This run uses the ASAP7 PDK with modified .lib files. The gates' delay, capacitance and power values were changed, so the results differ from those of the original ASAP7. The other PDK files (.lef, .gds, wire RC) are unchanged.

<file path="config.mk">
export PLATFORM = asap7
export DESIGN_NAME = clk_div_bank
export DESIGN_NICKNAME = d
export VERILOG_FILES = /design/src/rtl/clkdiv_pkg.sv /design/src/rtl/clkdiv_channel.sv /design/src/rtl/clk_div_bank.sv
export SDC_FILE = /design/constraint.sdc
export NUM_CORES = 1
export LEC_CHECK = 0
export BC_NLDM_LIB_FILES = /design/modified/asap7sc7p5t_AO_RVT_FF_nldm_211120.lib /design/modified/asap7sc7p5t_INVBUF_RVT_FF_nldm_220122.lib /design/modified/asap7sc7p5t_OA_RVT_FF_nldm_211120.lib /design/modified/asap7sc7p5t_SIMPLE_RVT_FF_nldm_211120.lib /design/modified/asap7sc7p5t_SEQ_RVT_FF_nldm_220123.lib
export BUFFER_PORTS_ARGS = -buffer_cell BUFx2_ASAP7_75t_R
export CELL_PAD_IN_SITES_DETAIL_PLACEMENT = 2
export CELL_PAD_IN_SITES_GLOBAL_PLACEMENT = 2
export CORE_MARGIN = 1.5
export CORE_UTILIZATION = 30
export CORNER = BC
export DETAILED_ROUTE_END_ITERATION = 10
export PLACE_DENSITY_LB_ADDON = 0.25
export SLEW_MARGIN = 25
export SYNTH_ARGS = -nofsm -noshare
export SYNTH_HDL_FRONTEND = slang
export SYNTH_SLANG_ARGS = --single-unit
</file>
<file path="constraint.sdc">
# times in ps, capacitances in fF
create_clock -name clk_in -period 710 [get_ports clk_in]
set_clock_uncertainty 10 [all_clocks]
set_input_delay 71 -clock clk_in [delete_from_list [all_inputs] [get_ports clk_in]]
set_output_delay 71 -clock clk_in [all_outputs]
set_load 1 [all_outputs]
</file>
<file path="src/rtl/clkdiv_pkg.sv">
// Shared constants and the channel-index width helper for the clk_div_bank family.
package clkdiv_pkg;

    localparam int CLKDIV_CW          = 27;
    localparam int CLKDIV_DEFAULT_DIV = 50;

    // Channel index needs at least one bit even for a single-channel bank.
    function automatic int clkdiv_chw(input int n);
        if (n <= 1) return 1;
        return $clog2(n);
    endfunction

endpackage

</file>
<file path="src/rtl/clkdiv_channel.sv">
// One clock-enable channel: period counter, square-wave/tick outputs and a
// pending divisor that is applied only at the channel's own period boundary.
module clkdiv_channel
    import clkdiv_pkg::*;
#(
    parameter int CW          = CLKDIV_CW,
    parameter int DEFAULT_DIV = CLKDIV_DEFAULT_DIV
) (
    input  logic          i_clk,
    input  logic          i_rst_n,
    input  logic          i_sync,
    input  logic          i_wr,
    input  logic [CW-1:0] i_wdiv,
    output logic          o_clk_out,
    output logic          o_tick,
    output logic          o_pend
);

    logic [CW-1:0] r_div;
    logic [CW-1:0] r_cnt;
    logic [CW-1:0] r_pdiv;
    logic          r_pend;
    logic          r_clk;
    logic          r_tick;
    logic          w_stopped;
    logic          w_wrap;

    assign w_stopped = (r_div == '0);
    assign w_wrap    = !w_stopped && (r_cnt == r_div - CW'(1));

    // Stage p0: counter, outputs and divisor hand-over share one register stage.
    always_ff @(posedge i_clk) begin
        if (!i_rst_n) begin
            r_div  <= CW'(DEFAULT_DIV);
            r_cnt  <= '0;
            r_pend <= 1'b0;
            r_clk  <= 1'b0;
            r_tick <= 1'b0;
        end else begin
            if (i_sync || w_stopped) begin
                // A stopped channel and a sync pulse both park at phase zero and take any pending divisor.
                r_cnt  <= '0;
                r_clk  <= 1'b0;
                r_tick <= 1'b0;
                if (r_pend) begin
                    r_div  <= r_pdiv;
                    r_pend <= 1'b0;
                end
            end else if (w_wrap) begin
                r_cnt <= '0;
                if (r_pend && (r_pdiv == '0)) begin
                    r_clk  <= 1'b0;
                    r_tick <= 1'b0;
                end else begin
                    r_clk  <= ~r_clk;
                    r_tick <= 1'b1;
                end
                if (r_pend) begin
                    r_div  <= r_pdiv;
                    r_pend <= 1'b0;
                end
            end else begin
                r_cnt  <= r_cnt + CW'(1);
                r_tick <= 1'b0;
            end
            // Writes are only strobed while not pending, so this never races the apply above.
            if (i_wr) begin
                r_pend <= 1'b1;
            end
        end
    end

    always_ff @(posedge i_clk) begin
        if (i_wr) begin
            r_pdiv <= i_wdiv;
        end
    end

    assign o_clk_out = r_clk;
    assign o_tick    = r_tick;
    assign o_pend    = r_pend;

endmodule

</file>
<file path="src/rtl/clk_div_bank.sv">
// Multi-channel programmable clock-enable generator with valid/ready divisor loading.
// Define CLKDIV_SYNC_EN to add the 'sync' input that phase-aligns every channel.
module clk_div_bank
    import clkdiv_pkg::*;
#(
    parameter  int NUM_CH      = 4,
    parameter  int CW          = CLKDIV_CW,
    parameter  int DEFAULT_DIV = CLKDIV_DEFAULT_DIV,
    localparam int CHW         = clkdiv_chw(NUM_CH)
) (
    input  logic              clk_in,
    input  logic              rst_n,
`ifdef CLKDIV_SYNC_EN
    input  logic              sync,
`endif
    input  logic              cfg_valid,
    output logic              cfg_ready,
    input  logic [CHW-1:0]    cfg_ch,
    input  logic [CW-1:0]     cfg_div,
    output logic [NUM_CH-1:0] clk_out,
    output logic [NUM_CH-1:0] tick,
    output logic [NUM_CH-1:0] pending
);

    logic              w_sync;
    logic              w_busy;
    logic [NUM_CH-1:0] w_wr;

`ifdef CLKDIV_SYNC_EN
    assign w_sync = sync;
`else
    assign w_sync = 1'b0;
`endif

    // Out-of-range channel indices match no strobe: always ready, write dropped.
    always_comb begin
        w_busy = 1'b0;
        w_wr   = '0;
        for (int i = 0; i < NUM_CH; i++) begin
            if (cfg_ch == CHW'(i)) begin
                w_busy = pending[i];
            end
        end
        cfg_ready = rst_n & ~w_busy;
        for (int i = 0; i < NUM_CH; i++) begin
            w_wr[i] = cfg_valid & cfg_ready & (cfg_ch == CHW'(i));
        end
    end

    for (genvar g = 0; g < NUM_CH; g++) begin : g_ch
        clkdiv_channel #(
            .CW          (CW),
            .DEFAULT_DIV (DEFAULT_DIV)
        ) u_ch (
            .i_clk     (clk_in),
            .i_rst_n   (rst_n),
            .i_sync    (w_sync),
            .i_wr      (w_wr[g]),
            .i_wdiv    (cfg_div),
            .o_clk_out (clk_out[g]),
            .o_tick    (tick[g]),
            .o_pend    (pending[g])
        );
    end

endmodule

</file>
<file path="asap7_excerpts/config.mk">
# From asap7/config.mk (excerpt)
# A value set with ?= is a default, which the design's own settings replace.
export DONT_USE_CELLS          = *x1p*_ASAP7* *xp*_ASAP7*
export DONT_USE_CELLS          += SDF* ICG*
export IO_PLACER_H             ?= M4
export IO_PLACER_V             ?= M5
export MIN_ROUTING_LAYER       ?= M2
export MIN_CLK_ROUTING_LAYER   ?= M4
export MAX_ROUTING_LAYER       ?= M7
</file>
<file path="asap7_excerpts/tech.lef">
# From asap7/lef/asap7_tech_1x_201209.lef (excerpt)
LAYER M1
  TYPE ROUTING ;
  DIRECTION VERTICAL ;
  PITCH 0.036 ;
  WIDTH 0.018 ;
END M1
LAYER M2
  TYPE ROUTING ;
  DIRECTION HORIZONTAL ;
  WIDTH 0.018 ;
  PITCH 0.045 0.036 ;
END M2
LAYER M3
  TYPE ROUTING ;
  DIRECTION VERTICAL ;
  PITCH 0.036 ;
  WIDTH 0.018 ;
END M3
LAYER M4
  TYPE ROUTING ;
  DIRECTION HORIZONTAL ;
  PITCH 0.048 ;
  WIDTH 0.024 ;
END M4
LAYER M5
  TYPE ROUTING ;
  DIRECTION VERTICAL ;
  PITCH 0.048 ;
  WIDTH 0.024 ;
END M5
LAYER M6
  TYPE ROUTING ;
  DIRECTION HORIZONTAL ;
  PITCH 0.064 ;
  WIDTH 0.032 ;
END M6
LAYER M7
  TYPE ROUTING ;
  DIRECTION VERTICAL ;
  PITCH 0.064 ;
  WIDTH 0.032 ;
  TYPE ROUTING ;
  DIRECTION VERTICAL ;
END M7
# From asap7/lef/asap7sc7p5t_28_R_1x_220121a.lef (excerpt)
SITE asap7sc7p5t
  CLASS CORE ;
  SIZE 0.054 BY 0.270 ;
END asap7sc7p5t
</file>
<file path="asap7_excerpts/setRC.tcl">
# From asap7/setRC.tcl (excerpt)
# Resistance in kohm and capacitance in fF, per um of wire. Final timing uses extracted values instead.
set_layer_rc -layer M2 -resistance 4.62311E-02 -capacitance 1.84542E-01
set_layer_rc -layer M3 -resistance 3.63251E-02 -capacitance 1.53955E-01
set_layer_rc -layer M4 -resistance 2.03083E-02 -capacitance 1.89434E-01
set_layer_rc -layer M5 -resistance 1.93005E-02 -capacitance 1.71593E-01
set_layer_rc -layer M6 -resistance 1.18619E-02 -capacitance 1.76146E-01
set_layer_rc -layer M7 -resistance 1.25311E-02 -capacitance 1.47030E-01
set_wire_rc -signal -resistance 3.23151E-02 -capacitance 1.73323E-01
set_wire_rc -clock -resistance 5.13971E-02 -capacitance 1.44549E-01
</file>
<file path="asap7_excerpts/modified/cells.lib">
/* Modified .lib (not the original ASAP7 values) */
/* An excerpt, not the whole library; the values are the modified ones that the flow read. Cells:
   for some kinds of gate, the type with the most total area after synthesis of the first run. Some
   cells of the worst setup path after synthesis of the first run are included. Delay tables are
   given for some arcs of that path, cut to the rows and columns near its slews and loads. Of an
   arc's conditions, only those that set its delay on the path are kept. The other tables are
   samples, cut to their first index points. All files have the units and conditions of the first.
   Everything else is left out. */
/* /design/modified/asap7sc7p5t_AO_RVT_FF_nldm_211120.lib (modified) */
library (asap7sc7p5t_AO_RVT_FF_nldm_211120) {
  delay_model : table_lookup;
  capacitive_load_unit (1,ff);
  leakage_power_unit : "1pW";
  time_unit : "1ps";
  voltage_unit : "1V";
  nom_voltage : 0.77;
  lu_table_template (delay_template_7x7_x1) {
    variable_1 : input_net_transition;
    variable_2 : total_output_net_capacitance;
  }
  cell (AO211x2_ASAP7_75t_R) {
    area : 0.23328;
    leakage_power () {
      value : 140.952;
    }
    pin (Y) {
      direction : output;
      function : "(A1 * A2) + (B) + (C)";
      timing () {
        related_pin : "A1";
        timing_sense : positive_unate;
        timing_type : combinational;
        cell_rise (delay_template_7x7_x1) {
          index_1 ("5, 10");
          index_2 ("1.44, 2.88, 5.76");
          values ( \
            "32.6496, 36.9334, 44.1626", \
            "34.6878, 38.9928, 46.2158" \
          );
        }
      }
    }
    pin (A1) {
      direction : input;
      capacitance : 1.05898;
      rise_capacitance : 1.04248;
      fall_capacitance : 1.05898;
    }
    pin (A2) {
      direction : input;
      capacitance : 1.00349;
      rise_capacitance : 0.993955;
      fall_capacitance : 1.00349;
    }
    pin (B) {
      direction : input;
      capacitance : 0.958011;
      rise_capacitance : 0.941776;
      fall_capacitance : 0.958011;
    }
    pin (C) {
      direction : input;
      capacitance : 1.00071;
      rise_capacitance : 1.00071;
      fall_capacitance : 0.998579;
    }
  }
}
/* /design/modified/asap7sc7p5t_INVBUF_RVT_FF_nldm_220122.lib (modified) */
library (asap7sc7p5t_INVBUF_RVT_FF_nldm_211120) {
  lu_table_template (delay_template_7x7_x1) {
    variable_1 : input_net_transition;
    variable_2 : total_output_net_capacitance;
  }
  power_lut_template (power_template_7x7_x1) {
    variable_1 : input_transition_time;
    variable_2 : total_output_net_capacitance;
  }
  cell (BUFx2_ASAP7_75t_R) {
    area : 0.0729;
    leakage_power () {
      value : 133.077;
    }
    pin (Y) {
      direction : output;
      function : "A";
      timing () {
        related_pin : "A";
        timing_sense : positive_unate;
        timing_type : combinational;
        cell_rise (delay_template_7x7_x1) {
          index_1 ("5, 10, 20");
          index_2 ("1.44, 2.88, 5.76");
          values ( \
            "20.9178, 24.6877, 31.3724", \
            "23.4312, 27.1915, 33.8804", \
            "27.8856, 31.6223, 38.2942" \
          );
        }
      }
      internal_power () {
        related_pin : "A";
        rise_power (power_template_7x7_x1) {
          index_1 ("5, 10, 20");
          index_2 ("1.44, 2.88");
          values ( \
            "0.31543, 0.329825", \
            "0.305988, 0.318522", \
            "0.297972, 0.306729" \
          );
        }
      }
    }
    pin (A) {
      direction : input;
      capacitance : 0.571272;
      rise_capacitance : 0.571272;
      fall_capacitance : 0.570939;
    }
  }
  cell (INVx1_ASAP7_75t_R) {
    area : 0.04374;
    leakage_power () {
      value : 26.7453;
    }
    pin (Y) {
      direction : output;
      function : "!A";
      timing () {
        related_pin : "A";
        timing_sense : negative_unate;
        timing_type : combinational;
        cell_rise (delay_template_7x7_x1) {
          index_1 ("5, 10, 20");
          index_2 ("0.72, 1.44");
          values ( \
            "7.61913, 10.5162", \
            "9.78734, 12.9832", \
            "12.8558, 17.1008" \
          );
        }
      }
    }
    pin (A) {
      direction : input;
      capacitance : 0.806785;
      rise_capacitance : 0.80674;
      fall_capacitance : 0.806785;
    }
  }
}
/* /design/modified/asap7sc7p5t_OA_RVT_FF_nldm_211120.lib (modified) */
library (asap7sc7p5t_OA_RVT_FF_nldm_211120) {
  lu_table_template (delay_template_7x7_x1) {
    variable_1 : input_net_transition;
    variable_2 : total_output_net_capacitance;
  }
  cell (OA211x2_ASAP7_75t_R) {
    area : 0.11664;
    leakage_power () {
      value : 165.904;
    }
    pin (Y) {
      direction : output;
      function : "(A1 * B * C) + (A2 * B * C)";
    }
    pin (A1) {
      direction : input;
      capacitance : 0.449168;
      rise_capacitance : 0.44541;
      fall_capacitance : 0.449168;
    }
    pin (A2) {
      direction : input;
      capacitance : 0.473448;
      rise_capacitance : 0.473156;
      fall_capacitance : 0.473448;
    }
    pin (B) {
      direction : input;
      capacitance : 0.362724;
      rise_capacitance : 0.362724;
      fall_capacitance : 0.357142;
    }
    pin (C) {
      direction : input;
      capacitance : 0.371227;
      rise_capacitance : 0.371227;
      fall_capacitance : 0.364488;
    }
  }
  cell (OA33x2_ASAP7_75t_R) {
    area : 0.1458;
    pin (Y) {
      direction : output;
      function : "(A1 * B1) + (A1 * B2) + (A1 * B3) + (A2 * B1) + (A2 * B2) + (A2 * B3) + (A3 * B1) + (A3 * B2) + (A3 * B3)";
      timing () {
        related_pin : "A1";
        timing_sense : positive_unate;
        timing_type : combinational;
        when : "(!A2 * !A3 * B1 * B2 * B3)";
        cell_fall (delay_template_7x7_x1) {
          index_1 ("10, 20");
          index_2 ("1.44, 2.88, 5.76");
          values ( \
            "57.1528, 62.8905, 72.0016", \
            "60.2948, 66.0151, 75.1257" \
          );
        }
      }
    }
    pin (A1) {
      direction : input;
      capacitance : 0.480181;
      rise_capacitance : 0.479428;
      fall_capacitance : 0.480181;
    }
    pin (A2) {
      direction : input;
      capacitance : 0.456008;
      rise_capacitance : 0.454958;
      fall_capacitance : 0.456008;
    }
    pin (A3) {
      direction : input;
      capacitance : 0.50924;
      rise_capacitance : 0.50924;
      fall_capacitance : 0.503278;
    }
    pin (B1) {
      direction : input;
      capacitance : 0.508655;
      rise_capacitance : 0.502377;
      fall_capacitance : 0.508655;
    }
    pin (B2) {
      direction : input;
      capacitance : 0.492532;
      rise_capacitance : 0.486203;
      fall_capacitance : 0.492532;
    }
    pin (B3) {
      direction : input;
      capacitance : 0.538574;
      rise_capacitance : 0.538574;
      fall_capacitance : 0.538315;
    }
  }
}
/* /design/modified/asap7sc7p5t_SIMPLE_RVT_FF_nldm_211120.lib (modified) */
library (asap7sc7p5t_SIMPLE_RVT_FF_nldm_250407) {
  lu_table_template (delay_template_7x7) {
    variable_1 : input_net_transition;
    variable_2 : total_output_net_capacitance;
  }
  power_lut_template (power_template_7x7) {
    variable_1 : input_transition_time;
    variable_2 : total_output_net_capacitance;
  }
  cell (AND3x1_ASAP7_75t_R) {
    area : 0.08748;
    cell_leakage_power : 70.9305;
    leakage_power () {
      value : 70.9305;
    }
    pin (Y) {
      direction : output;
      function : "(A * B * C)";
      timing () {
        related_pin : "A";
        timing_sense : positive_unate;
        timing_type : combinational;
        cell_rise (delay_template_7x7) {
          index_1 ("20, 40");
          index_2 ("0.72, 1.44, 2.88");
          values ( \
            "25.8006, 29.1872, 34.9813", \
            "30.2377, 33.6583, 39.6018" \
          );
        }
      }
    }
    pin (A) {
      direction : input;
      capacitance : 0.653322;
      rise_capacitance : 0.652422;
      fall_capacitance : 0.653322;
    }
    pin (B) {
      direction : input;
      capacitance : 0.612447;
      rise_capacitance : 0.612447;
      fall_capacitance : 0.601276;
    }
    pin (C) {
      direction : input;
      capacitance : 0.645417;
      rise_capacitance : 0.645417;
      fall_capacitance : 0.633478;
    }
  }
  cell (NAND2x1_ASAP7_75t_R) {
    area : 0.08748;
    cell_leakage_power : 88.3576;
    leakage_power () {
      value : 88.3576;
    }
    pin (Y) {
      direction : output;
      function : "(!A) + (!B)";
      timing () {
        related_pin : "B";
        timing_sense : negative_unate;
        timing_type : combinational;
        cell_rise (delay_template_7x7) {
          index_1 ("20, 40, 80");
          index_2 ("0.72, 1.44");
          values ( \
            "17.3799, 22.2132", \
            "23.0604, 29.3927", \
            "31.5718, 39.9097" \
          );
        }
      }
    }
    pin (A) {
      direction : input;
      capacitance : 0.841604;
      rise_capacitance : 0.841604;
      fall_capacitance : 0.815342;
    }
    pin (B) {
      direction : input;
      capacitance : 0.842829;
      rise_capacitance : 0.841573;
      fall_capacitance : 0.842829;
    }
  }
  cell (NOR3x1_ASAP7_75t_R) {
    area : 0.16038;
    cell_leakage_power : 38.3045;
    leakage_power () {
      value : 38.3045;
    }
    pin (Y) {
      direction : output;
      function : "(!A * !B * !C)";
      timing () {
        related_pin : "A";
        timing_sense : negative_unate;
        timing_type : combinational;
        cell_rise (delay_template_7x7) {
          index_1 ("5, 10, 20");
          index_2 ("0.72, 1.44, 2.88");
          values ( \
            "7.9899, 10.4482, 15.1741", \
            "9.61264, 12.1039, 16.8431", \
            "11.6628, 14.9422, 20.3769" \
          );
        }
      }
    }
    pin (A) {
      direction : input;
      capacitance : 1.5644;
      rise_capacitance : 1.5644;
      fall_capacitance : 1.55927;
    }
    pin (B) {
      direction : input;
      capacitance : 1.52217;
      rise_capacitance : 1.46847;
      fall_capacitance : 1.52217;
    }
    pin (C) {
      direction : input;
      capacitance : 1.47935;
      rise_capacitance : 1.4198;
      fall_capacitance : 1.47935;
    }
  }
  cell (OR2x2_ASAP7_75t_R) {
    area : 0.08748;
    cell_leakage_power : 100.391;
    leakage_power () {
      value : 100.391;
    }
    pin (Y) {
      direction : output;
      function : "(A) + (B)";
    }
    pin (A) {
      direction : input;
      capacitance : 0.671719;
      rise_capacitance : 0.656968;
      fall_capacitance : 0.671719;
    }
    pin (B) {
      direction : input;
      capacitance : 0.669289;
      rise_capacitance : 0.669289;
      fall_capacitance : 0.668621;
    }
  }
  cell (OR5x1_ASAP7_75t_R) {
    area : 0.11664;
    pin (Y) {
      direction : output;
      function : "(A) + (B) + (C) + (D) + (E)";
      timing () {
        related_pin : "B";
        timing_sense : positive_unate;
        timing_type : combinational;
        cell_fall (delay_template_7x7) {
          index_1 ("5, 10, 20, 40");
          index_2 ("0.72, 1.44");
          values ( \
            "45.2952, 50.5092", \
            "46.8637, 52.0629", \
            "50.2588, 55.4625", \
            "56.9057, 62.1808" \
          );
        }
      }
    }
    pin (A) {
      direction : input;
      capacitance : 0.663788;
      rise_capacitance : 0.663788;
      fall_capacitance : 0.66156;
    }
    pin (B) {
      direction : input;
      capacitance : 0.611299;
      rise_capacitance : 0.597968;
      fall_capacitance : 0.611299;
    }
    pin (C) {
      direction : input;
      capacitance : 0.608955;
      rise_capacitance : 0.594977;
      fall_capacitance : 0.608955;
    }
    pin (D) {
      direction : input;
      capacitance : 0.60943;
      rise_capacitance : 0.594366;
      fall_capacitance : 0.60943;
    }
    pin (E) {
      direction : input;
      capacitance : 0.657129;
      rise_capacitance : 0.641106;
      fall_capacitance : 0.657129;
    }
  }
  cell (XNOR2x2_ASAP7_75t_R) {
    area : 0.16038;
    cell_leakage_power : 231.548;
    leakage_power () {
      value : 231.548;
    }
    pin (Y) {
      direction : output;
      function : "(A * B) + (!A * !B)";
      timing () {
        related_pin : "B";
        timing_sense : negative_unate;
        timing_type : combinational;
        when : "!A";
        cell_fall (delay_template_7x7) {
          index_1 ("5, 10, 20, 40");
          index_2 ("1.44, 2.88, 5.76");
          values ( \
            "37.5768, 41.5467, 48.0507", \
            "39.413, 43.375, 49.8782", \
            "42.3357, 46.2998, 52.8176", \
            "46.3793, 50.307, 56.7688" \
          );
        }
      }
      internal_power () {
        related_pin : "B";
        rise_power (power_template_7x7) {
          index_1 ("5, 10");
          index_2 ("1.44, 2.88, 5.76");
          values ( \
            "1.06345, 1.08023, 1.09447", \
            "1.05329, 1.06906, 1.08418" \
          );
        }
      }
    }
    pin (A) {
      direction : input;
      capacitance : 1.04977;
      rise_capacitance : 1.04356;
      fall_capacitance : 1.04977;
    }
    pin (B) {
      direction : input;
      capacitance : 0.98391;
      rise_capacitance : 0.98391;
      fall_capacitance : 0.89067;
    }
  }
}
/* /design/modified/asap7sc7p5t_SEQ_RVT_FF_nldm_220123.lib (modified) */
library (asap7sc7p5t_SEQ_RVT_FF_nldm_220123) {
  lu_table_template (delay_template_7x7) {
    variable_1 : input_net_transition;
    variable_2 : total_output_net_capacitance;
  }
  power_lut_template (passive_power_template_7x1) {
    variable_1 : input_transition_time;
  }
  cell (DFFHQNx1_ASAP7_75t_R) {
    area : 0.2916;
    leakage_power () {
      value : 221.526;
    }
    pin (QN) {
      direction : output;
      function : "IQN";
      timing () {
        related_pin : "CLK";
        timing_sense : non_unate;
        timing_type : rising_edge;
        cell_rise (delay_template_7x7) {
          index_1 ("5, 10");
          index_2 ("2.88, 5.76");
          values ( \
            "74.0072, 89.8701", \
            "76.6856, 92.5842" \
          );
        }
      }
    }
    pin (CLK) {
      direction : input;
      capacitance : 0.621192;
      rise_capacitance : 0.615764;
      fall_capacitance : 0.621192;
      internal_power () {
        when : "(!D * !QN)";
        fall_power (passive_power_template_7x1) {
          index_1 ("5, 10, 20");
          values ( \
            "0.737237, 0.731286, 0.72599" \
          );
        }
      }
    }
    pin (D) {
      direction : input;
      capacitance : 0.739406;
      rise_capacitance : 0.739406;
      fall_capacitance : 0.736915;
    }
    ff (IQN,IQNN) {
      clocked_on : "CLK";
      next_state : "!D";
    }
  }
}
</file>
(results with the modified .lib)
* Yosys cells after proc, flatten, opt, wreduce, memory -nomap -nowiden
Cells that the tools add are included.
Operators by class: add/subtract/negate cells 8, equal/unequal tests 7, muxes and demuxes 36, bitwise logic cells 16, reduce and logical (&&, ||, !) cells 41
Operators with widths (number):
- $mux 27 | 12
- $logic_not 27->1 | 8
- $add 27x1->27 const B | 4
- $eq 27x27->1 | 4
- $sub 27x1->27 const B | 4
- $mux 1 | 24
- $reduce_or 3->1 | 8
- $reduce_bool 3->1 | 4
- $not 1->1 | 10
- $logic_and 1x1->1 | 8
- $reduce_bool 2->1 | 4
- $reduce_or 2->1 | 4
- $and 1x1->1 | 6
- $eq 2x2->1 const B | 2
- $logic_not 1->1 | 4
- $eq 2x1->1 const B | 1
- $logic_not 2->1 | 1
Storage, ports and cells: register bits 336, bits of input ports 32, output and inout port bits 13, word-level logic and storage cells 132

* Logic depth before layout (Yosys ltp)
Gate-level depths: netlist of the first run.
word-level depth 10, depth in mapped cells 13, mapped depth without buffers 8

* Cells and area by module
Synthesis of the first run repeated with hierarchy kept, for this count alone.
Unflattened totals: cell total of the unflattened synthesis 2055, area, all modules 278.493 µm²
By module, submodules not included:
- clkdiv_channel at g_ch[0].u_ch ... | instances 3, cells an instance 503, area each 69.867 µm², sequential area each 24.494 µm²
- clkdiv_channel at g_ch[3].u_ch | instances 1, cells an instance 528, area each 67.491 µm², sequential area each 24.494 µm²
- clk_div_bank | instances 1, cells an instance 18, area each 1.400 µm², sequential area each 0.000 µm²

* Worst setup path after synthesis of the first run
No wires, ideal clock.
path type register to register, start reg g_ch[3].u_ch.r_div[1], end reg g_ch[3].u_ch.r_div[24], setup time 26.8 ps, arrival 578.7 ps, required time 673.2 ps, slack 94.5 ps, stages on the path, launching flop included 14, path buffers 5, period minus slack after synthesis 615.5 ps, cells stage by stage DFFHQNx1 AND5x1 BUFx3 BUFx4f AND3x1 XNOR2x2 OR5x1 OR4x1 OA33x2 BUFx3 BUFx3 NAND2x1 OA211x2 BUFx2
Between the ends: cells in the longest elaborated chain, start to end 4, elaborated cells between the ends (all ways) 7, those cells by class add/sub: 1; eq/ne: 1; mux: 1; reduce/logical: 4
Ends and longest elaborated chain:
- start: declaration | line clkdiv_channel.sv:19 | logic [CW-1:0] r_div;
- start signal: assignment | line clkdiv_channel.sv:34 | r_div <= CW'(DEFAULT_DIV);
- start signal: assignment | line clkdiv_channel.sv:46 | r_div <= r_pdiv;
- start signal: assignment | line clkdiv_channel.sv:59 | r_div <= r_pdiv;
- $sub 27x1->27 or $logic_not 27->1 (tied branches) | line clkdiv_channel.sv:29, clkdiv_channel.sv:28
- $eq 27x27->1 or $logic_not 1->1 (tied branches) | line clkdiv_channel.sv:29 | assign w_wrap = !w_stopped && (r_cnt == r_div - CW'(1));
- $logic_and 1x1->1 | line clkdiv_channel.sv:29
- $reduce_bool 2->1 (no line)
Parallel ways exist; a longest one is shown, timed or not. A chain may end at the register's enable or synchronous reset.

* Final worst setup path of the first run
start reg g_ch[0].u_ch.r_div[0], end reg g_ch[0].u_ch.r_div[21]
Between the ends: cells in the longest elaborated chain, start to end 4, elaborated cells between the ends (all ways) 7, those cells by class add/sub: 1; eq/ne: 1; mux: 1; reduce/logical: 4
Ends and longest elaborated chain (line):
- start: declaration | clkdiv_channel.sv:19
- start signal: assignment | clkdiv_channel.sv:34
- start signal: assignment | clkdiv_channel.sv:46
- start signal: assignment | clkdiv_channel.sv:59
- $sub 27x1->27 or $logic_not 27->1 (tied branches) | clkdiv_channel.sv:29, clkdiv_channel.sv:28
- $eq 27x27->1 or $logic_not 1->1 (tied branches) | clkdiv_channel.sv:29
- $logic_and 1x1->1 | clkdiv_channel.sv:29
- $reduce_bool 2->1 (no line)
Parallel ways exist; a longest one is shown, timed or not.

* The excerpt's cells in the synthesized netlist of the first run
Cells by type:
- DFFHQNx1 | number 336, area 97.978 µm²
- XNOR2x2 | number 114, area 18.283 µm²
- BUFx2 | number 205, area 14.944 µm²
- AND3x1 | number 170, area 14.872 µm²
- NAND2x1 | number 159, area 13.909 µm²
- AO211x2 | number 50, area 11.664 µm²
- OA211x2 | number 86, area 10.031 µm²
- INVx1 | number 199, area 8.704 µm²
- OR2x2 | number 46, area 4.024 µm²
- OR5x1 | number 32, area 3.732 µm²
- NOR3x1 | number 11, area 1.764 µm²
- OA33x2 | number 2, area 0.292 µm²
- types not in the excerpt (26) | number 743, area 80.467 µm²
- total | number 2153, area 280.665 µm²

* Worst setup path after synthesis of the first run, arc by arc
No wires, ideal clock.
Start of the path: path type register to register, clock arrival at the launching flip-flop 0.0 ps
Arcs:
- DFFHQNx1 | arc CLK->QN, edge in and out rise->rise, slew at the input 0.0 ps, fanout 7, load capacitance 5.05 fF, cell delay 83.3 ps
- AND5x1 | arc B->Y, edge in and out rise->rise, slew at the input 66.2 ps, fanout 2, load capacitance 1.34 fF, cell delay 49.4 ps
- BUFx3 | arc A->Y, edge in and out rise->rise, slew at the input 21.9 ps, fanout 10, load capacitance 7.26 fF, cell delay 36.1 ps
- BUFx4f | arc A->Y, edge in and out rise->rise, slew at the input 29.1 ps, fanout 10, load capacitance 8.59 fF, cell delay 36.6 ps
- AND3x1 | arc A->Y, edge in and out rise->rise, slew at the input 26.8 ps, fanout 1, load capacitance 0.98 fF, cell delay 28.6 ps
- XNOR2x2 | arc B->Y, edge in and out rise->fall, slew at the input 14.7 ps, fanout 2, load capacitance 1.33 fF, cell delay 40.5 ps
- OR5x1 | arc B->Y, edge in and out fall->fall, slew at the input 12.7 ps, fanout 1, load capacitance 0.72 fF, cell delay 47.8 ps
- OR4x1 | arc B->Y, edge in and out fall->fall, slew at the input 18.6 ps, fanout 1, load capacitance 0.48 fF, cell delay 41.9 ps
- OA33x2 | arc A1->Y, edge in and out fall->fall, slew at the input 14.2 ps, fanout 1, load capacitance 0.69 fF, cell delay 55.5 ps
- BUFx3 | arc A->Y, edge in and out fall->fall, slew at the input 19.9 ps, fanout 9, load capacitance 6.46 fF, cell delay 35.5 ps
- BUFx3 | arc A->Y, edge in and out fall->fall, slew at the input 23.0 ps, fanout 10, load capacitance 8.43 fF, cell delay 39.4 ps
- NAND2x1 | arc B->Y, edge in and out fall->rise, slew at the input 28.2 ps, fanout 1, load capacitance 0.36 fF, cell delay 17.0 ps
- OA211x2 | arc B->Y, edge in and out rise->rise, slew at the input 30.3 ps, fanout 1, load capacitance 0.57 fF, cell delay 43.4 ps
- BUFx2 | arc A->Y, edge in and out rise->rise, slew at the input 14.9 ps, fanout 1, load capacitance 0.74 fF, cell delay 23.8 ps
End of the path: arrival 578.7 ps, required time 673.2 ps, slack 94.5 ps

(results with the modified .lib)
==> flow_summary.yaml, run 1 <==
status:
  status: "completed"
routing:
  wl_m4_um: 207
  wl_per_cell_um: 2.86
  drc_errors: 0
  antenna_left: 0
  wl_m2_um: 2980
  via_per_inst: 7.69
  drt-pass1-iter-count: 4
  num_vias: 18490
  drt_iter0_drc: 521
  wl_m3_um: 3570
  wl_um: 6880
finish:
  final_util_pct: 31.8
  nets: 2140
  antenna_cells: 0
  fillers: 4911
  multi_input_area_um2: 158
  drive_gt1_share_pct: 35.7
  synthToLayoutAreaGrowth_pct: 4.78
  register_area_um2: 98.0
clock_network:
  cts_root_buffer: "BUFx8"
  path_clk_slew_ps: 26
  clockBufferDepth: 3
  htree_levels: 1
  cts_setup_buffers: 0
  cts-buffers-inserted: 22
  clock-sinks: 336
  insertion_delay_ps: 122
  cts_tree: "done"
timing:
  setup_viol: 0
  post-route-period-util_pct: 91.2
  finalHoldViolations: 0
  rsz0062_at_grt: "false"
  relSlewSlack_pct: 32.5
  fmaxAchievable_mhz: 1540
  whs_ps: 5.49
  maxSlewViolCount: 0
  fin_crit_ps: 648
  fin_tns_setup_ps: 0
  worst_slew_pin_slew_ps: 216
die:
  rows: 112
  core-area_um2: 924
  ios: 45
  dieWidth_um: 33.6
  die-area_um2: 1130
  dieHeight_um: 33.6
  start_util_pct: 30.4
grt:
  overflow: 0
  grt_util_all_layers_pct: 7.19
  grt_pass1_wl_um: 10400
  grt_start_max_net_pins: 102
  grt_pass1_vias: 18202
worst_setup_path:
  rr_startpoint: "g_ch[0].u_ch.r_div[0]"
  cp.required_ps: 794
  rrSetupSlack_ps: 62
  cp.arrival_ps: 732
  crit_path_end_kind: "flip-flop"
  critPathMaxFanout: 19
  crit_path_start_kind: "flip-flop"
  regToRegEndpoint: "g_ch[0].u_ch.r_div[21]"
  crit_type: "flip-flop to flip-flop"
  ff2ff_path_depth: 9
placed_design:
  hpwl_um: 4990
  gp_congestion: 0.554
  numPortBuffers: 44
min_path:
  whs_endpoint: "g_ch[2].u_ch.r_pdiv[14]"
  min-delay-start: "cfg_div[14]"
  hold_path_depth: 3
  hold_path_class: "primary input to flip-flop"
power:
  power_leakage_nw: 261
  pwr_density_cell_nw_per_um2: 6320
  max-vdd-ir-drop_v: 0.00312
synth:
  syn_inst: 2153
  yosysUniqueCellTypes: 38
  ys_top_cells_by_count: "DFFHQNx1 (336), BUFx2 (205), INVx1 (199)"
  yosys.area.top_type_share_pct: 34.9
  synth_top_cells_by_area: "DFFHQNx1 (35%), XNOR2x2 (6.5%), BUFx2 (5.3%), AND3x1 (5.3%), NAND2x1 (5.0%)"
  synth-seq-area-share_pct: 34.9
  synth-seq-cells: 336
  netlist_area_um2: 281
  synth_async_sr_flop_share_pct: 0
  synth_top_area_cell: "DFFHQNx1"
  ys_warn_count: 1
  ys.flop_type: "DFFHQNx1"
  synthesis.nets: 2185
  avgSynthCellArea_um2: 0.130
  yosysMostFrequentCell: "DFFHQNx1"
run:
  maxCapViolations: 0
-- sequential cells by signal, summed over array words and instances, names as in the netlist --
register	count
g_ch.u_ch.r_pdiv	108
g_ch.u_ch.o_pend	4
g_ch.u_ch.o_tick	4
g_ch.u_ch.r_cnt	108
g_ch.u_ch.r_div	108
g_ch.u_ch.o_clk_out	4
-- logic make-up after synthesis --
group,synth area share (%)
flops,34.9
buf+inv,8.83
simple gates,28.0
xor+xnor,10.1
compound gates,18.1
-- power breakdown --
group	total, mW	leakage (nW)	switching (mW)	internal (mW)
Combinational	0.218	168	0.0976	0.120
Clock	0.797	13.5	0.312	0.485
Sequential	0.844	79.0	0.0404	0.804
-- metrics by stage --
| step | cells | setup slack, ps | total power, mW | instance area, um2 |
|---|---|---|---|---|
| after global routing | 2404 | 42.4 | 1.91 | 294 |
| final | 2404 | 62.2 | 1.86 | 294 |
| after floorplan | 2153 | 94.5 | 1.04 | 281 |
| after detailed placement | 2294 | 63.0 | 1.08 | 279 |
| after CTS | 2401 | 59.1 | 1.87 | 293 |
| after global placement | 2294 | 68.9 | 1.08 | 279 |
-- critical path, stage by stage (launching register included) --
cell and delay, ps:
DFFHQNx1 97, AND5x1 88, BUFx3 54, AND2x2 30, AOI21x1 19, OR5x1 64
OR4x1 47, OR5x1 68, AOI21x1 70, OA211x2 68
-- repair_timing --
item	4_1_cts	5_1_grt
resized for setup	0	0
hold buffers	68	0
hold endpoints to repair	108	0
-- cell usage in the layout, fill, tap and decap left out, types with 32 or more instances in the layout --
| cell type | netlist | final |
|---|---|---|
| AO21x1 | 130 | 130 |
| AO211x2 | 50 | 50 |
| AND5x1 | 46 | 46 |
| AND4x1 | 85 | 85 |
| INVx1 | 199 | 198 |
| AND3x1 | 170 | 170 |
| OR3x1 | 43 | 42 |
| DFFHQNx1 | 336 | 336 |
| NAND2x1 | 159 | 158 |
| OA211x2 | 86 | 86 |
| OR2x2 | 46 | 46 |
| OR4x1 | 33 | 33 |
| XOR2x2 | 63 | 63 |
| AND2x2 | 151 | 151 |
| OA21x2 | 46 | 46 |
| BUFx2 | 205 | 111 |
| BUFx3 | 10 | 32 |
| XNOR2x2 | 114 | 114 |
-- area by class of cell --
class                   count  area share [%]
flip-flops and latches    336            33.3
clock buffers              33            2.94
multi-input cells        1401            53.7
repair buffers            148            4.01
inverters                 199            2.96
well taps                 281            2.79
clock inverters             6           0.258
-- worst max-delay path by stage --
stage / end / startpoint / slack, ps
after floorplan: g_ch[3].u_ch.r_div[24] / g_ch[3].u_ch.r_div[1] / 95
after global placement: g_ch[0].u_ch.r_cnt[9] / g_ch[0].u_ch.r_div[0] / 69
after detailed placement: g_ch[0].u_ch.r_cnt[9] / g_ch[0].u_ch.r_div[0] / 63
after CTS: g_ch[1].u_ch.r_div[24] / g_ch[1].u_ch.r_div[2] / 59
after global routing: g_ch[1].u_ch.r_div[16] / g_ch[1].u_ch.r_div[2] / 42
final: g_ch[0].u_ch.r_div[21] / g_ch[0].u_ch.r_div[0] / 62
-- per-layer routing --
layer  vias to the layer above  global-route usage (%)  share of wire [%]
M7                           -                       0                  0
M6                           0                       0                  0
M5                           0                   0.892                1.7
M4                          72                   0.827                3.0
M3                         410                    16.0                 52
M2                       10709                    16.8                 43
M1                        7299                       -                  -
Power figures use the tool's default switching activity.
==> inputs of run 2 (changes only) <==
- PLACE_DENSITY: unset -> 0.68
- PLACE_DENSITY_LB_ADDON: 0.25 -> unset
(results with the modified .lib)
==> run 2 against run 1 <==
Compared with the run above: sequential share of layout area is 0.13 points higher; final cell count down 0.54%; first-iteration DRC count decreased by 7.5%; worst hold slack improved by 4.5 ps; maximum frequency shrank 0.46%; critical path type unchanged; largest cell class unchanged; largest power group unchanged.
==> flow_summary.yaml, run 2 (synthesized netlist as in run 1, its figures left out) <==
worst_setup_path:
  ff2ff_path_depth: 8
  crit_path_start_kind: "flip-flop"
  crit_path_end_kind: "flip-flop"
  crit_type: "flip-flop to flip-flop"
  critPathMaxFanout: 27
  cp.required_ps: 798
  cp.arrival_ps: 738
clock_network:
  insertion_delay_ps: 126
  cts_tree: "done"
  cts_root_buffer: "BUFx8"
  htree_levels: 1
  path_clk_slew_ps: 25
  cts_resized: 0
  clockBufferDepth: 3
  cts-buffers-inserted: 22
  clock-sinks: 336
  cts_hold_buf: 59
  cts_setup_buffers: 0
die:
  ios: 45
  rows: 112
  die-area_um2: 1130
  dieWidth_um: 33.6
  start_util_pct: 30.4
  dieHeight_um: 33.6
  core-area_um2: 924
power:
  pwr_density_cell_nw_per_um2: 6200
  power_leakage_nw: 259
  power_mw: 1.81
  max-vdd-ir-drop_v: 0.00300
finish:
  antenna_cells: 0
  register_area_um2: 98.0
  synthToLayoutAreaGrowth_pct: 4.36
  fillers: 4832
  fin_cells: 2391
  nets: 2129
  drive_gt1_share_pct: 35.3
  layout_commonest_cell: "DFFHQNx1"
  multi_input_area_um2: 158
  layout_common_cells: "DFFHQNx1 (336), INVx1 (198), AND3x1 (170)"
  reg_top3: "g_ch.u_ch.r_cnt x108, g_ch.u_ch.r_div x108, g_ch.u_ch.r_pdiv x108"
placed_design:
  dpl.cell_count: 2292
  numPortBuffers: 44
  gp_congestion: 0.571
  hpwl_um: 4920
timing:
  fmaxAchievable_mhz: 1540
  setup_viol: 0
  rsz0062_at_grt: "false"
  fin_tns_setup_ps: 0
  relSlewSlack_pct: 33.7
  fin_crit_ps: 651
  maxSlewViolCount: 0
  worst_slew_pin_slew_ps: 212
  post-route-period-util_pct: 91.7
  finalHoldViolations: 0
routing:
  num_vias: 18565
  via_per_inst: 7.76
  antenna_left: 0
  drc_errors: 0
  wl_m3_um: 3500
  wl_m2_um: 2910
  wl_m4_um: 252
  drt-pass1-iter-count: 4
  wl_um: 6780
  drt_iter0_drc: 482
  wl_per_cell_um: 2.84
min_path:
  hold_path_depth: 4
  hold_path_class: "primary input to flip-flop"
grt:
  grt_util_all_layers_pct: 7.08
  grt_pass1_vias: 18035
  grt_start_max_net_pins: 95
  grt_pass1_wl_um: 10300
  overflow: 0
run:
  maxCapViolations: 0
status:
  status: "completed"
==> run 2: cell count changes in the layout (fill, tap and decap cells not counted), sizes merged <==
| cell | delta |
|---|---|
| INV | +4 |
| BUF | -18 |
| CKINVDC | +1 |
==> run 2: final timing paths <==
| check | startpoint | slack [ps] | endpoint |
|---|---|---|---|
| worst max-delay path | g_ch[1].u_ch.r_div[2] | 59 | g_ch[1].u_ch.r_div[9] |
| worst min-delay path | cfg_div[26] | 10 | g_ch[2].u_ch.r_pdiv[26] |
| worst max register to register | g_ch[1].u_ch.r_div[2] | 59 | g_ch[1].u_ch.r_div[9] |
| worst min register to register | g_ch[3].u_ch.r_cnt[9] | 75 | g_ch[3].u_ch.r_cnt[9] |
==> run 2: stage by stage <==
step                hold slack (ps)  utilization (%)  instance area, um2  setup WS, ps
floorplan                      66.4                -                 281          94.5
global placement               73.4             30.2                 279          80.9
detailed placement             74.7             30.2                 279          69.1
CTS                            3.45             31.6                 292          60.8
global route                   3.88             31.7                 293          39.4
finish                         9.97             31.7                 293          59.2
==> run 2: power breakdown <==
part | internal, mW | switching (mW)
Clock | 0.429 | 0.324
Sequential | 0.804 | 0.0406
Combinational | 0.119 | 0.0973
Total | 1.35 | 0.462
==> run 2: cell type report <==
| cell class | count | area share [%] |
|---|---|---|
| clock buffers | 26 | 2.52 |
| clock inverters | 11 | 0.543 |
| inverters | 199 | 2.98 |
| multi-input cells | 1401 | 53.9 |
| flip-flops and latches | 336 | 33.4 |
| well taps | 281 | 2.80 |
| repair buffers | 137 | 3.78 |
==> run 2: routing by layer <==
layer | track usage (%) | share of wire (%) | vias to the layer above
M5 | 1.05 | 1.9 | 0
M7 | 0 | 0 | -
M1 | - | - | 7275
M6 | 0 | 0 | 0
M4 | 0.929 | 3.7 | 86
M2 | 16.6 | 43 | 10744
M3 | 15.4 | 52 | 460
==> run 2: critical path, stage by stage (launching register included) <==
cell and delay, ps:
DFFHQNx1 97, AND5x1 65, AND5x1 60, XNOR2x2 48, OR4x1 44, OR5x1 50, OR5x2 76, AOI21x1 88
OA211x2 75
==> inputs of run 3 (changes only) <==
- BUFFER_PORTS_ARGS: -buffer_cell BUFx2_ASAP7_75t_R -> unset
- DONT_BUFFER_PORTS: unset -> 1
- PLACE_DENSITY: 0.68 -> 0.67
- SETUP_SLACK_MARGIN: unset -> 5.0
(results with the modified .lib)
==> run 3 against run 2 <==
Compared with the run above: flip-flop and latch count is the same; routed wire length grew 2.7%; critical path depth grew 2; sequential power is essentially flat; total power grew 2.2%; final area grew 0.65%; via count grew 0.74%; sequential share of layout area shrank 0.22 points; register-to-register slack is essentially flat; first-iteration DRC count shrank 1.9%; global-route usage grew 0.19 points; worst hold slack lost 4.1 ps.
==> flow_summary.yaml, run 3 (synthesized netlist as in run 1, its figures left out) <==
clock_network:
  cts-buffers-inserted: 22
  cts_hold_buf: 130
  clock-sinks: 336
  htree_levels: 1
  path_clk_slew_ps: 25
  clockBufferDepth: 3
  cts_root_buffer: "BUFx8"
  cts_tree: "done"
  cts_setup_buffers: 0
  insertion_delay_ps: 125
timing:
  fin_tns_setup_ps: 0
  finalHoldViolations: 0
  post-route-period-util_pct: 91.5
  worst_slew_pin_slew_ps: 212
  fmaxAchievable_mhz: 1540
  relSlewSlack_pct: 33.8
  setup_viol: 0
  rsz0062_at_grt: "false"
  layout_setup_ws_ps: 60.4
  fin_crit_ps: 650
  maxSlewViolCount: 0
placed_design:
  numPortBuffers: 0
  place_ws_ps: 65.9
  gp_congestion: 0.566
  dpl.cell_count: 2248
  hpwl_um: 5010
power:
  intPower_mw: 1.40
  pwr-share-clk_pct: 41.8
  power_leakage_nw: 261
  pwr_density_cell_nw_per_um2: 6290
  share_comb_of_total_power_pct: 12.7
  switchingPower_mw: 0.451
  swShare_pct: 24.3
  power_mw: 1.86
  power_frac_seq_pct: 45.5
  max-vdd-ir-drop_v: 0.00258
finish:
  fin_cells: 2418
  reg_top3: "g_ch.u_ch.r_cnt x108, g_ch.u_ch.r_div x108, g_ch.u_ch.r_pdiv x108"
  fillers: 4844
  nets: 2155
  layout_common_cells: "DFFHQNx1 (336), INVx1 (198), AND3x1 (170)"
  antenna_cells: 0
  layout_commonest_cell: "DFFHQNx1"
  drive_gt1_share_pct: 36.1
  synthToLayoutAreaGrowth_pct: 5.04
routing:
  drt_iter0_drc: 473
  drt-pass1-iter-count: 4
  wl_um: 6960
  wl_m2_um: 2960
  num_vias: 18702
  antenna_left: 0
  drc_errors: 0
  wl_m3_um: 3640
  wl_m4_um: 232
  wl_per_cell_um: 2.88
  top_layer_used: "M5"
  via_per_inst: 7.73
worst_setup_path:
  ff2ff_path_depth: 10
  path_depth: 10
  critPathMaxFanout: 19
  critical_path.top_delay_family: "simple AND/OR/NAND/NOR gates"
  cp.arrival_ps: 738
  crit_type: "flip-flop to flip-flop"
  crit_path_start_kind: "flip-flop"
  path_buf_inv: 2
  cpMaxStageDelayCell: "OA33x2"
  crit_chain: "AND5x1 > BUFx6f > AND5x1 > XNOR2x2 > OR5x1 > OR4x1 > OA33x2 > BUFx6f > NAND2x1 > OA211x2"
  rrSetupSlack_ps: 60
  crit_path_max_incr_delay_ps: 93
  crit_path_end_kind: "flip-flop"
  cp.required_ps: 798
die:
  die-area_um2: 1130
  dieHeight_um: 33.6
  ios: 45
  core-area_um2: 924
  start_util_pct: 30.4
  dieWidth_um: 33.6
  rows: 112
grt:
  overflow: 0
  grt_start_max_net_pins: 100
  grt_pass1_vias: 18355
  grt_util_all_layers_pct: 7.27
  grt_pass1_wl_um: 10500
run:
  maxCapViolations: 0
min_path:
  hold_path_depth: 3
  hold_path_class: "primary input to flip-flop"
status:
  status: "completed"
-- run 3: changes by cell type in the layout (fill, tap and decap cells not counted), sizes merged --
cell     delta
INV         -2
BUF        +30
CKINVDC     -1
-- run 3: through the flow --
stage	utilization [%]	hold slack [ps]	cell area [um2]
after global routing	31.9	0.281	295
after detailed placement	29.8	68.4	276
after floorplan	-	66.4	281
after global placement	29.8	68.2	276
after CTS	31.9	0.00781	295
final	31.9	5.85	295
-- run 3: final timing paths --
kind / from / to
worst max-delay path: g_ch[3].u_ch.r_div[3] / g_ch[3].u_ch.r_div[15]
worst min-delay path: cfg_div[10] / g_ch[0].u_ch.r_pdiv[10]
worst max register to register: g_ch[3].u_ch.r_div[3] / g_ch[3].u_ch.r_div[15]
worst min register to register: g_ch[0].u_ch.r_div[26] / g_ch[0].u_ch.o_clk_out
-- run 3: routing by layer --
layer	vias up	GRT usage (%)
M3	436	16.2
M5	0	0.991
M7	-	0
M4	75	1.06
M1	7328	-
M6	0	0
M2	10863	16.6
-- run 3: power groups by stage --
stage	logic, mW	registers [mW]	clock network, mW
after global placement	0.186	0.873	0
after global routing	0.245	0.849	0.808
after floorplan	0.178	0.866	0
after CTS	0.234	0.845	0.785
after detailed placement	0.189	0.874	0
final	0.235	0.845	0.776
-- run 3: worst reg2reg max path: stages (launching register included) --
cell and delay, ps:
DFFHQNx1 86, AND5x1 74, BUFx6f 46, AND5x1 45
XNOR2x2 42, OR5x1 55, OR4x1 45, OA33x2 93
BUFx6f 60, NAND2x1 22, OA211x2 48
-- run 3: layout make-up --
| cell class | count | area (um2) | area share [%] |
|---|---|---|---|
| clock buffers | 30 | 8.27 | 2.80 |
| clock inverters | 8 | 0.846 | 0.287 |
| inverters | 199 | 8.72 | 2.96 |
| multi-input cells | 1401 | 158 | 53.6 |
| flip-flops and latches | 336 | 98.0 | 33.2 |
| well taps | 281 | 8.19 | 2.78 |
| repair buffers | 163 | 12.8 | 4.35 |
